<file path="src/rtl/decode_stage.sv">
// RV32I-subset ID stage: decodes ADD/SUB, ADDI, BEQ/BNE and LUI into a registered
// bundle behind a 1-entry skid buffer. Optional macro DECODE_ILLEGAL_EN adds illegal flagging + halt.
module decode_stage #(
  parameter int unsigned      XLEN     = 32,
  parameter logic [XLEN-1:0]  RESET_PC = '0
) (
  input  logic            clk,
  input  logic            reset,
  input  logic            if_valid,
  output logic            if_ready,
  input  logic [XLEN-1:0] if_pc,
  input  logic [31:0]     if_inst,
  input  logic            flush,
  output logic            id_valid,
  input  logic            ex_ready,
  output logic [XLEN-1:0] id_pc,
  output logic [4:0]      id_rs1,
  output logic [4:0]      id_rs2,
  output logic [4:0]      id_rd,
  output logic [XLEN-1:0] id_imm,
  output logic            id_src_imm,
  output logic            id_alu_sub,
  output logic            id_lui,
  output logic            id_branch,
  output logic            id_br_ne,
  output logic            id_we,
  output logic            id_illegal
);

  localparam logic [4:0] OPC_OP     = 5'b01100;
  localparam logic [4:0] OPC_OPIMM  = 5'b00100;
  localparam logic [4:0] OPC_BRANCH = 5'b11000;
  localparam logic [4:0] OPC_LUI    = 5'b01101;

  typedef struct packed {
    logic [4:0]      rs1;
    logic [4:0]      rs2;
    logic [4:0]      rd;
    logic [XLEN-1:0] imm;
    logic            src_imm;
    logic            alu_sub;
    logic            lui;
    logic            branch;
    logic            br_ne;
    logic            we;
`ifdef DECODE_ILLEGAL_EN
    logic            illegal;
`endif
  } bundle_t;

  // Unsupported encodings decode to an all-zero bundle, which EX treats as a NOP.
  function automatic bundle_t decode(input logic [31:0] inst);
    bundle_t    b;
    logic [4:0] opcode;
    logic [2:0] funct3;
    logic [6:0] funct7;
    logic       ok;
    b      = '0;
    opcode = inst[6:2];
    funct3 = inst[14:12];
    funct7 = inst[31:25];
    ok     = 1'b0;
    if (inst[1:0] == 2'b11) begin
      case (opcode)
        OPC_OP: if (funct3 == 3'b000 && (funct7 & 7'b1011111) == 7'b0) begin
          ok        = 1'b1;
          b.rs1     = inst[19:15];
          b.rs2     = inst[24:20];
          b.rd      = inst[11:7];
          b.alu_sub = funct7[5];
          b.we      = (inst[11:7] != 5'd0);
        end
        OPC_OPIMM: if (funct3 == 3'b000) begin
          ok        = 1'b1;
          b.rs1     = inst[19:15];
          b.rd      = inst[11:7];
          b.imm     = XLEN'($signed(inst[31:20]));
          b.src_imm = 1'b1;
          b.we      = (inst[11:7] != 5'd0);
        end
        OPC_BRANCH: if (funct3[2:1] == 2'b00) begin
          ok        = 1'b1;
          b.rs1     = inst[19:15];
          b.rs2     = inst[24:20];
          b.imm     = XLEN'($signed({inst[31], inst[7], inst[30:25], inst[11:8], 1'b0}));
          b.alu_sub = 1'b1;
          b.branch  = 1'b1;
          b.br_ne   = funct3[0];
        end
        OPC_LUI: begin
          ok        = 1'b1;
          b.rd      = inst[11:7];
          b.imm     = XLEN'($signed({inst[31:12], 12'b0}));
          b.src_imm = 1'b1;
          b.lui     = 1'b1;
          b.we      = (inst[11:7] != 5'd0);
        end
        default: ok = 1'b0;
      endcase
    end
`ifdef DECODE_ILLEGAL_EN
    b.illegal = !ok;
`else
    if (!ok) b = '0;
`endif
    return b;
  endfunction

  logic            skid_valid;
  logic [XLEN-1:0] skid_pc;
  logic [31:0]     skid_inst;
  bundle_t         out_q;
  logic [XLEN-1:0] src_pc;
  logic [31:0]     src_inst;
  bundle_t         src_dec;
  logic            if_fire;
  logic            load_out;

  // skid entry is always older than the IF word, so it wins the source mux
  assign src_pc   = skid_valid ? skid_pc   : if_pc;
  assign src_inst = skid_valid ? skid_inst : if_inst;
  assign src_dec  = decode(src_inst);
  assign if_fire  = if_valid && if_ready;
  assign load_out = !id_valid || ex_ready;

  always_ff @(posedge clk or posedge reset) begin
    if (reset) begin
      id_valid   <= 1'b0;
      skid_valid <= 1'b0;
      skid_pc    <= '0;
      skid_inst  <= '0;
      id_pc      <= RESET_PC;
      out_q      <= '0;
    end else if (flush) begin
      id_valid   <= 1'b0;
      skid_valid <= 1'b0;
    end else if (load_out) begin
      id_valid   <= skid_valid || if_fire;
      skid_valid <= 1'b0;
      if (skid_valid || if_fire) begin
        id_pc <= src_pc;
        out_q <= src_dec;
      end
    end else if (if_fire) begin
      skid_valid <= 1'b1;
      skid_pc    <= if_pc;
      skid_inst  <= if_inst;
    end
  end

`ifdef DECODE_ILLEGAL_EN
  logic illegal_seen;

  // if_fire implies an empty skid, so src_dec is the decode of the IF word here
  always_ff @(posedge clk or posedge reset) begin
    if (reset)                              illegal_seen <= 1'b0;
    else if (!flush && if_fire && src_dec.illegal) illegal_seen <= 1'b1;
  end

  assign if_ready   = !skid_valid && !illegal_seen;
  assign id_illegal = out_q.illegal;
`else
  assign if_ready   = !skid_valid;
  assign id_illegal = 1'b0;
`endif

  assign id_rs1     = out_q.rs1;
  assign id_rs2     = out_q.rs2;
  assign id_rd      = out_q.rd;
  assign id_imm     = out_q.imm;
  assign id_src_imm = out_q.src_imm;
  assign id_alu_sub = out_q.alu_sub;
  assign id_lui     = out_q.lui;
  assign id_branch  = out_q.branch;
  assign id_br_ne   = out_q.br_ne;
  assign id_we      = out_q.we;

endmodule

</file>
<file path="config.mk">
export PLATFORM = ihp-sg13g2
export DESIGN_NAME = decode_stage
export DESIGN_NICKNAME = d
export VERILOG_FILES = /design/src/rtl/decode_stage.sv
export SDC_FILE = /design/constraint.sdc
export NUM_CORES = 1
export LEC_CHECK = 0
export BUFFER_PORTS_ARGS = -buffer_cell sg13g2_buf_2
export CORE_ASPECT_RATIO = 0.9
export CORE_UTILIZATION = 55
export CTS_BUF_LIST = sg13g2_buf_4 sg13g2_buf_8 sg13g2_buf_16
export DETAILED_ROUTE_END_ITERATION = 7
export GPL_TIMING_DRIVEN = 0
export PLACE_DENSITY = 0.9
export SLEW_MARGIN = 20
export SYNTH_ARGS = -nofsm -noshare
export SYNTH_HDL_FRONTEND = slang
export SYNTH_SLANG_ARGS = --single-unit
</file>
<file path="constraint.sdc">
create_clock -name clk -period 3.3 [get_ports clk]
set_input_delay 0 -clock clk [delete_from_list [all_inputs] [get_ports clk]]
set_output_delay 0 -clock clk [all_outputs]
set_load 0.01 [all_outputs]
</file>
==> summary.md, run 1 <==
| Metric | Value |
|---|---|
| Max Root-Sink Buffers | `3` |
| Top delay family on crit path | `buffers and inverters` |
| Sequential element share of the synthesized area | `0.594` |
| Drt total wl | `33.3 mm` |
| Layout Utilization | `0.768` |
| CTS Sinks | `151` |
| Layout Cells excl Fill | `976` |
| Yosys warning count | `1` |
| Worst setup SP type | `flip-flop` |
| Core Box Area | `22200 µm²` |
| Gp weighted congestion | `0.525` |
| Register bit total from synthesis | `151` |
| Final Hold Fails | `0` |
| Slowest Stage Delay on Critical Path | `0.42 ns` |
| Failing checks | `max-fanout violations` |
| H-tree depth | `5` |
| CTS tree | `done` |
| Slew margin rel. | `0.867` |
| P_leak | `493 nW` |
| Vert. Die Dim | `around 180 µm` |
| Port Buf Inserts | `155` |
| CP cell instances | `buf_8 > buf_16 > buf_1 > buf_2 > buf_1 > buf_2 > buf_1 > buf_2 > nor2_1 > nor3_1 > dlygate4sd3_1` |
| Ant diodes | `0` |
| Syn Std Cell Area | `12500 µm²` |
| # IOs | `157` |
| Synth Area per Inst | `19.9 µm²` |
| Slew at the pin closest to its max-slew limit | `0.334 ns` |
| ANT nets after route | `0` |
| Status | `finished with violations` |
| Commonest non-fill, non-tap cell in the layout | `buf_2` |
| Slowest cell on crit path | `dlygate4sd3_1` |
| Critical Path RT | `3.55 ns` |
| Critical path class | `reg -> reg` |
| Syn nets | `696` |
| Post-Place Cells | `850` |
| WL per Instance | `34.1 µm` |
| Metal4 routed wirelength | `1.70 mm` |
| Setup bufs post-CTS | `0` |
| Worst Setup End Kind | `flip-flop` |
| Post-DP HPWL | `23.2 mm` |
| Initial antenna violation count | `0` |
| Commonest non-fill, non-tap cells in the layout | `buf_2 (178), dfrbpq_1 (151), nand2_1 (99)` |
| Final Max Tran Viols | `0` |
| WHS | `0.139 ns` |
| Die ar. | `between 30000 and 40000 µm²` |
| Post-CTS sizing | `0` |
| Vias/cell | `6.38` |
| Clk root buf | `buf_8` |
| Peak Freq | `0.454 GHz` |
| Number of global-route vias before repair | `6361` |
| DRC | `0` |
| CTS clk-pin slew, worst paths | `0.03 ns` |
| Worst-Skew Late Latency | `approximately 0.37 ns` |
| Pins over their fanout limit | `1` |
| Unrepaired setup endpoints after global routing | `no` |
| Drt first pass iters | `4` |
| Nets | `1038` |
| Metal2 wire length | `about 18 mm` |
| Crit path buf inv count | `9` |
| Crit share post-route | `0.667` |
| Total grt overflow | `0` |
| Filler instances | `812` |
| Setup TNS | `0 ns` |
| Post-Syn Instances | `627` |
| DRT iter0 DRCs | `437` |
| GRT Resource Usage Total | `0.130` |
| Worst hold-check path type | `in -> reg` |
| Number of vias in the routed layout | `6230` |
| First-pass GRT wire length | `49.7 mm` |
| Max Cap Viol | `0` |
| Metal3 wire len | `around 14 mm` |
| Pin count of the biggest net entering global routing | `17` |
| Die W | `194 µm` |
| Worst Path Max Fanout | `8` |
| Max Clock Skew | `0.00672 ns` |
| Number of cell rows | `37` |
| Post-synth cell types | `29` |
| Arr. time, crit path | `2.45 ns` |
| Power Dens Cells | `321 nW/µm²` |
| Minimum clock period | `2.20 ns` |
| Fraction of layout cells with a size suffix above 1 | `0.249` |
| Initial Util | `0.562` |
| TAP cells | `0` |
| Max IR drop VDD | `7.39 mV` |
| Area Growth Syn to Fin | `36.6%` |
| Cts bufs inserted | `~50` |
| Final Setup Violations | `0` |
-- per-stage QoR --
step,area [µm²],power (mW),setup slack [ns]
floorplan,12500,3.14,0.519
global placement,13900,3.29,-0.429
CTS,17000,5.43,1.24
finish,17000,5.47,1.10
detailed placement,14400,3.30,1.33
global route,17000,5.61,1.05
-- flip-flops by register name, summed over array words and instances, names as in the netlist --
register / flops
id_alu_sub: 1
id_br_ne: 1
id_branch: 1
id_imm: 32
id_lui: 1
id_pc: 32
id_rd: 5
id_rs1: 5
id_rs2: 5
id_src_imm: 1
id_valid: 1
id_we: 1
skid_inst: 32
skid_pc: 32
skid_valid: 1
-- worst reg2reg max path: cells and delay by family, from the launching register on --
kind | cells | stage delay [ns]
buffers and inverters | 9 | 1.73
AND/OR/NAND/NOR | 2 | 0.17
flip-flops | 1 | 0.19
-- final cells by class --
| class | instances | area, µm² | area share |
|---|---|---|---|
| Buffer | 48 | 515 | 0.0303 |
| Clock buffer | 49 | 1500 | 0.0884 |
| Clock inverter | 9 | 49.0 | 0.00288 |
| Inverter | 11 | 59.9 | 0.00352 |
| Multi-Input combinational cell | 416 | 4480 | 0.263 |
| Sequential cell | 151 | 7400 | 0.435 |
| Tie cell | 1 | 7.26 | 0.000426 |
| Timing Repair Buffer | 291 | 3010 | 0.177 |
-- cells by family (layout without fill, tap and decap cells) --
family,Yosys count,after routing,synth area share
simple gates,200,200,0.139
other cells,1,1,0.000582
mux,79,79,0.115
buf+inv,59,408,0.0462
compound gates,137,137,0.106
flops,151,151,0.594
-- Yosys cell counts, drive strengths merged --
cell	instances	area, µm²
dfrbpq	151	7400
nand2	99	719
mux2	79	1430
o21ai	60	544
buf	48	515
and2	44	399
a21oi	43	390
a22oi	27	293
nand3	14	127
nor3	12	123
inv	11	59.9
nand3b	7	88.9
nor2	7	54.4
a21o	6	76.2
nor4	6	109
nor2b	4	39.9
nand2b	3	27.2
nand4	3	32.7
a221oi	1	14.5
or2	1	9.07
tielo	1	7.26
-- power breakdown --
part	internal, mW	total, mW	switching (mW)
logic	0.245	0.452	0.207
registers	2.81	2.91	0.101
clock network	1.44	2.11	0.665
total	4.50	5.47	0.972
-- routing by layer --
layer	vias to the layer above	global-route usage	share of wire
Metal1	2998	-	-
Metal2	2995	0.336	0.53
Metal3	237	0.192	0.42
Metal4	0	0.00707	0.051
Metal5	-	0	0
-- what timing repair did --
action,4_1_cts,5_1_grt
endpoints found under the setup margin,0,0
hold buffers,68,0
endpoints found under the hold margin,140,0
-- path summary, 6_finish.rpt --
check / to / start / cells after the start / slack, ns
max in group asynchronous: id_imm[2]$_DFFE_PP0P_ / reset / 6 / 2.45
worst min register to register: id_rs2[4]$_DFFE_PP0P_ / id_rs2[4]$_DFFE_PP0P_ / 2 / 0.28
min in group asynchronous: skid_inst[4]$_DFFE_PP0P_ / reset / 3 / 0.15
worst min-delay path: skid_pc[31]$_DFFE_PP0P_ / ex_ready / 5 / 0.14
worst max register to register: skid_valid$_DFFE_PP0P_ / skid_valid$_DFFE_PP0P_ / 11 / 1.10
worst max-delay path: skid_valid$_DFFE_PP0P_ / skid_valid$_DFFE_PP0P_ / 11 / 1.10
Note: power is estimated with default switching activity, not from simulation.
==> inputs of run 2 (changes only) <==
--- a/config.mk
+++ b/config.mk
@@ -7,11 +7,11 @@
 export LEC_CHECK = 0
 export BUFFER_PORTS_ARGS = -buffer_cell sg13g2_buf_2
 export CORE_ASPECT_RATIO = 0.9
-export CORE_UTILIZATION = 55
+export CORE_UTILIZATION = 49
 export CTS_BUF_LIST = sg13g2_buf_4 sg13g2_buf_8 sg13g2_buf_16
 export DETAILED_ROUTE_END_ITERATION = 7
 export GPL_TIMING_DRIVEN = 0
-export PLACE_DENSITY = 0.9
+export PLACE_DENSITY = 0.85
 export SLEW_MARGIN = 20
 export SYNTH_ARGS = -nofsm -noshare
 export SYNTH_HDL_FRONTEND = slang
==> constraint.sdc (replaced) <==
create_clock -name clk -period 2 [get_ports clk]
set_input_delay 0 -clock clk [delete_from_list [all_inputs] [get_ports clk]]
set_output_delay 0 -clock clk [all_outputs]
set_load 0.01 [all_outputs]
==> summary.md, run 2 (synthesis gave the netlist of run 1 again) <==
| Metric | Value |
|---|---|
| Layout Cells excl Fill | `974 (-0.20%)` |
| # IOs | `157 (unchanged)` |
| Critical path class | `reg -> reg` |
| Commonest non-fill, non-tap cells in the layout | `buf_2 (181), dfrbpq_1 (151), nand2_1 (99)` |
| Core Box Area | `24700 µm² (+11%)` |
| Slew margin rel. | `0.858 (-0.00880)` |
| Unrepaired setup endpoints after global routing | `no` |
| Drt total wl | `32.7 mm (-1.6%)` |
| Crit share post-route | `0.923 (+0.256)` |
| Peak Freq | `0.541 GHz (+19%)` |
| Metal3 wire len | `14.0 mm (+0.76%)` |
| Worst setup SP type | `flip-flop` |
| Critical Path RT | `2.23 ns (-1.32 ns)` |
| Ant diodes | `0 (unchanged)` |
| First-pass GRT wire length | `49.0 mm (-1.3%)` |
| Vias/cell | `6.22 (-2.5%)` |
| Post-Place Cells | `849 (-0.12%)` |
| Launch point of the worst reg-to-reg path | `skid_valid$_DFFE_PP0P_` |
| Crit. Startpoint | `skid_valid$_DFFE_PP0P_` |
| Drt first pass iters | `4 (unchanged)` |
| Final Setup Violations | `0 (unchanged)` |
| ANT nets after route | `0 (unchanged)` |
| Status | `finished with violations` |
| Dpl ws | `-0.0390 ns (-1.37 ns)` |
| H-tree depth | `5 (unchanged)` |
| Number of vias in the routed layout | `6059 (-2.7%)` |
| TAP cells | `0 (unchanged)` |
| Commonest non-fill, non-tap cell in the layout | `buf_2` |
| Final Max Tran Viols | `0 (unchanged)` |
| Power Dens Cells | `528 nW/µm² (+64%)` |
| Total grt overflow | `0 (unchanged)` |
| Vert. Die Dim | `186 µm (+4.8%)` |
| DRT iter0 DRCs | `408 (-6.6%)` |
| Final setup margin | `0.153 ns (-0.945 ns)` |
| Initial Util | `0.505 (-0.0579)` |
| Worst Setup End Kind | `flip-flop` |
| Area Growth Syn to Fin | `36.5% (about the same)` |
| Die ar. | `37800 µm² (+9.9%)` |
| Initial antenna violation count | `0 (unchanged)` |
| Cts bufs inserted | `49 (unchanged)` |
| CTS clk-pin slew, worst paths | `0.03 ns (about the same)` |
| Slew at the pin closest to its max-slew limit | `0.356 ns (+0.0221 ns)` |
| Final Hold Fails | `0 (unchanged)` |
| Die W | `203 µm (+4.9%)` |
| CTS tree | `done` |
| Worst-Skew Late Latency | `0.37 ns (about the same)` |
| Max Clock Skew | `0.0133 ns (+0.00662 ns)` |
| WL per Instance | `33.6 µm (-1.4%)` |
| Max Cap Viol | `0 (unchanged)` |
| Fraction of layout cells with a size suffix above 1 | `0.254 (+0.00462)` |
| WHS | `0.0247 ns (-0.114 ns)` |
| P_leak | `647 nW (+31%)` |
| Worst Path Max Fanout | `8 (unchanged)` |
| Minimum clock period | `1.85 ns (-0.355 ns)` |
| CTS Sinks | `151 (unchanged)` |
| Pin count of the biggest net entering global routing | `17 (unchanged)` |
| Number of global-route vias before repair | `6316 (-0.71%)` |
| Max Root-Sink Buffers | `3 (unchanged)` |
| Post-DP HPWL | `23.8 mm (+2.8%)` |
| Port Buf Inserts | `155 (unchanged)` |
| Metal2 wire length | `17.5 mm (-1.0%)` |
| Number of cell rows | `39 (+5.4%)` |
| GRT Resource Usage Total | `0.117 (-0.0125)` |
| Failing checks | `max-fanout violations` |
| Max IR drop VDD | `14.4 mV (+95%)` |
| Metal4 routed wirelength | `1.21 mm (-29%)` |
| Nets | `1036 (-0.19%)` |
| Arr. time, crit path | `2.08 ns (-0.37 ns)` |
| Pins over their fanout limit | `1 (unchanged)` |
| Gp weighted congestion | `0.534 (+1.7%)` |
| Worst hold-check path type | `in -> async` |
| Clk root buf | `buf_8` |
| DRC | `0 (unchanged)` |
## run 2: changes by cell type in the layout (fill, tap and decap cells not counted)
cell and change:
buf_1 -4, dlygate4sd3_1 -1, buf_2 +3, inv_2 +1
inv_1 -1
## run 2: where the power goes
part / switching (mW) / internal [mW]
logic: 0.330 / 0.404
clock network: 1.06 / 2.38
registers: 0.157 / 4.64
## run 2: timing repair
action / 4_1_cts / 5_1_grt
gates resized for setup: 1 / 2
setup buffers: 0 / 0
hold buffers: 67 / 0
gates cloned: 0 / 0
endpoints found under the setup margin: 9 / 9
hold endpoints to repair: 140 / 0
## run 2: cell type report
cell class,count,area [µm²]
clock inverter,9,49.0
clock buffer,49,1500
timing repair buffer,289,2990
tie,1,7.26
sequential,151,7400
multi-input combinational,416,4480
buffer,48,515
inverter,11,61.7
fill,1044,7690
## run 2: final timing paths
kind | end | slack (ns) | cells past startpoint
worst max-delay path | id_pc[14]$_DFFE_PP0P_ | 0.15 | 12
min in group clk | id_valid$_DFFE_PP0P_ | 0.16 | 3
worst min register to register | id_pc[24]$_DFFE_PP0P_ | 0.28 | 2
worst max register to register | id_pc[14]$_DFFE_PP0P_ | 0.15 | 12
worst min-delay path | skid_inst[7]$_DFFE_PP0P_ | 0.02 | 3
max in group asynchronous | id_pc[8]$_DFFE_PP0P_ | 1.22 | 6
## run 2: worst max-delay path, cell delays in order (launching register included)
cell	delay, ns
dfrbpq_1	0.18
buf_8	0.08
buf_16	0.07
buf_2	0.12
buf_2	0.14
buf_2	0.15
buf_2	0.15
buf_2	0.17
buf_2	0.14
buf_1	0.19
and2_1	0.15
a21oi_1	0.05
o21ai_1	0.13
## run 2: per-stage QoR
stage | utilization | area, µm² | total power [mW] | setup TNS, ns
after CTS | 0.689 | 17000 | 8.96 | 0
after global placement | 0.562 | 13900 | 5.40 | -11.25
after floorplan | - | 12500 | 5.16 | 0
after detailed placement | 0.581 | 14400 | 5.45 | -0.173
after global routing | 0.689 | 17000 | 9.22 | 0
final | 0.689 | 17000 | 8.97 | 0
## run 2: layer usage
| layer | vias to the layer above | global-route usage | part of all wire |
|---|---|---|---|
| Metal1 | 2985 | - | - |
| Metal2 | 2904 | 0.305 | 0.54 |
| Metal3 | 160 | 0.176 | 0.43 |
| Metal4 | 10 | 0.00621 | 0.037 |
| Metal5 | - | 0 | 0.00095 |
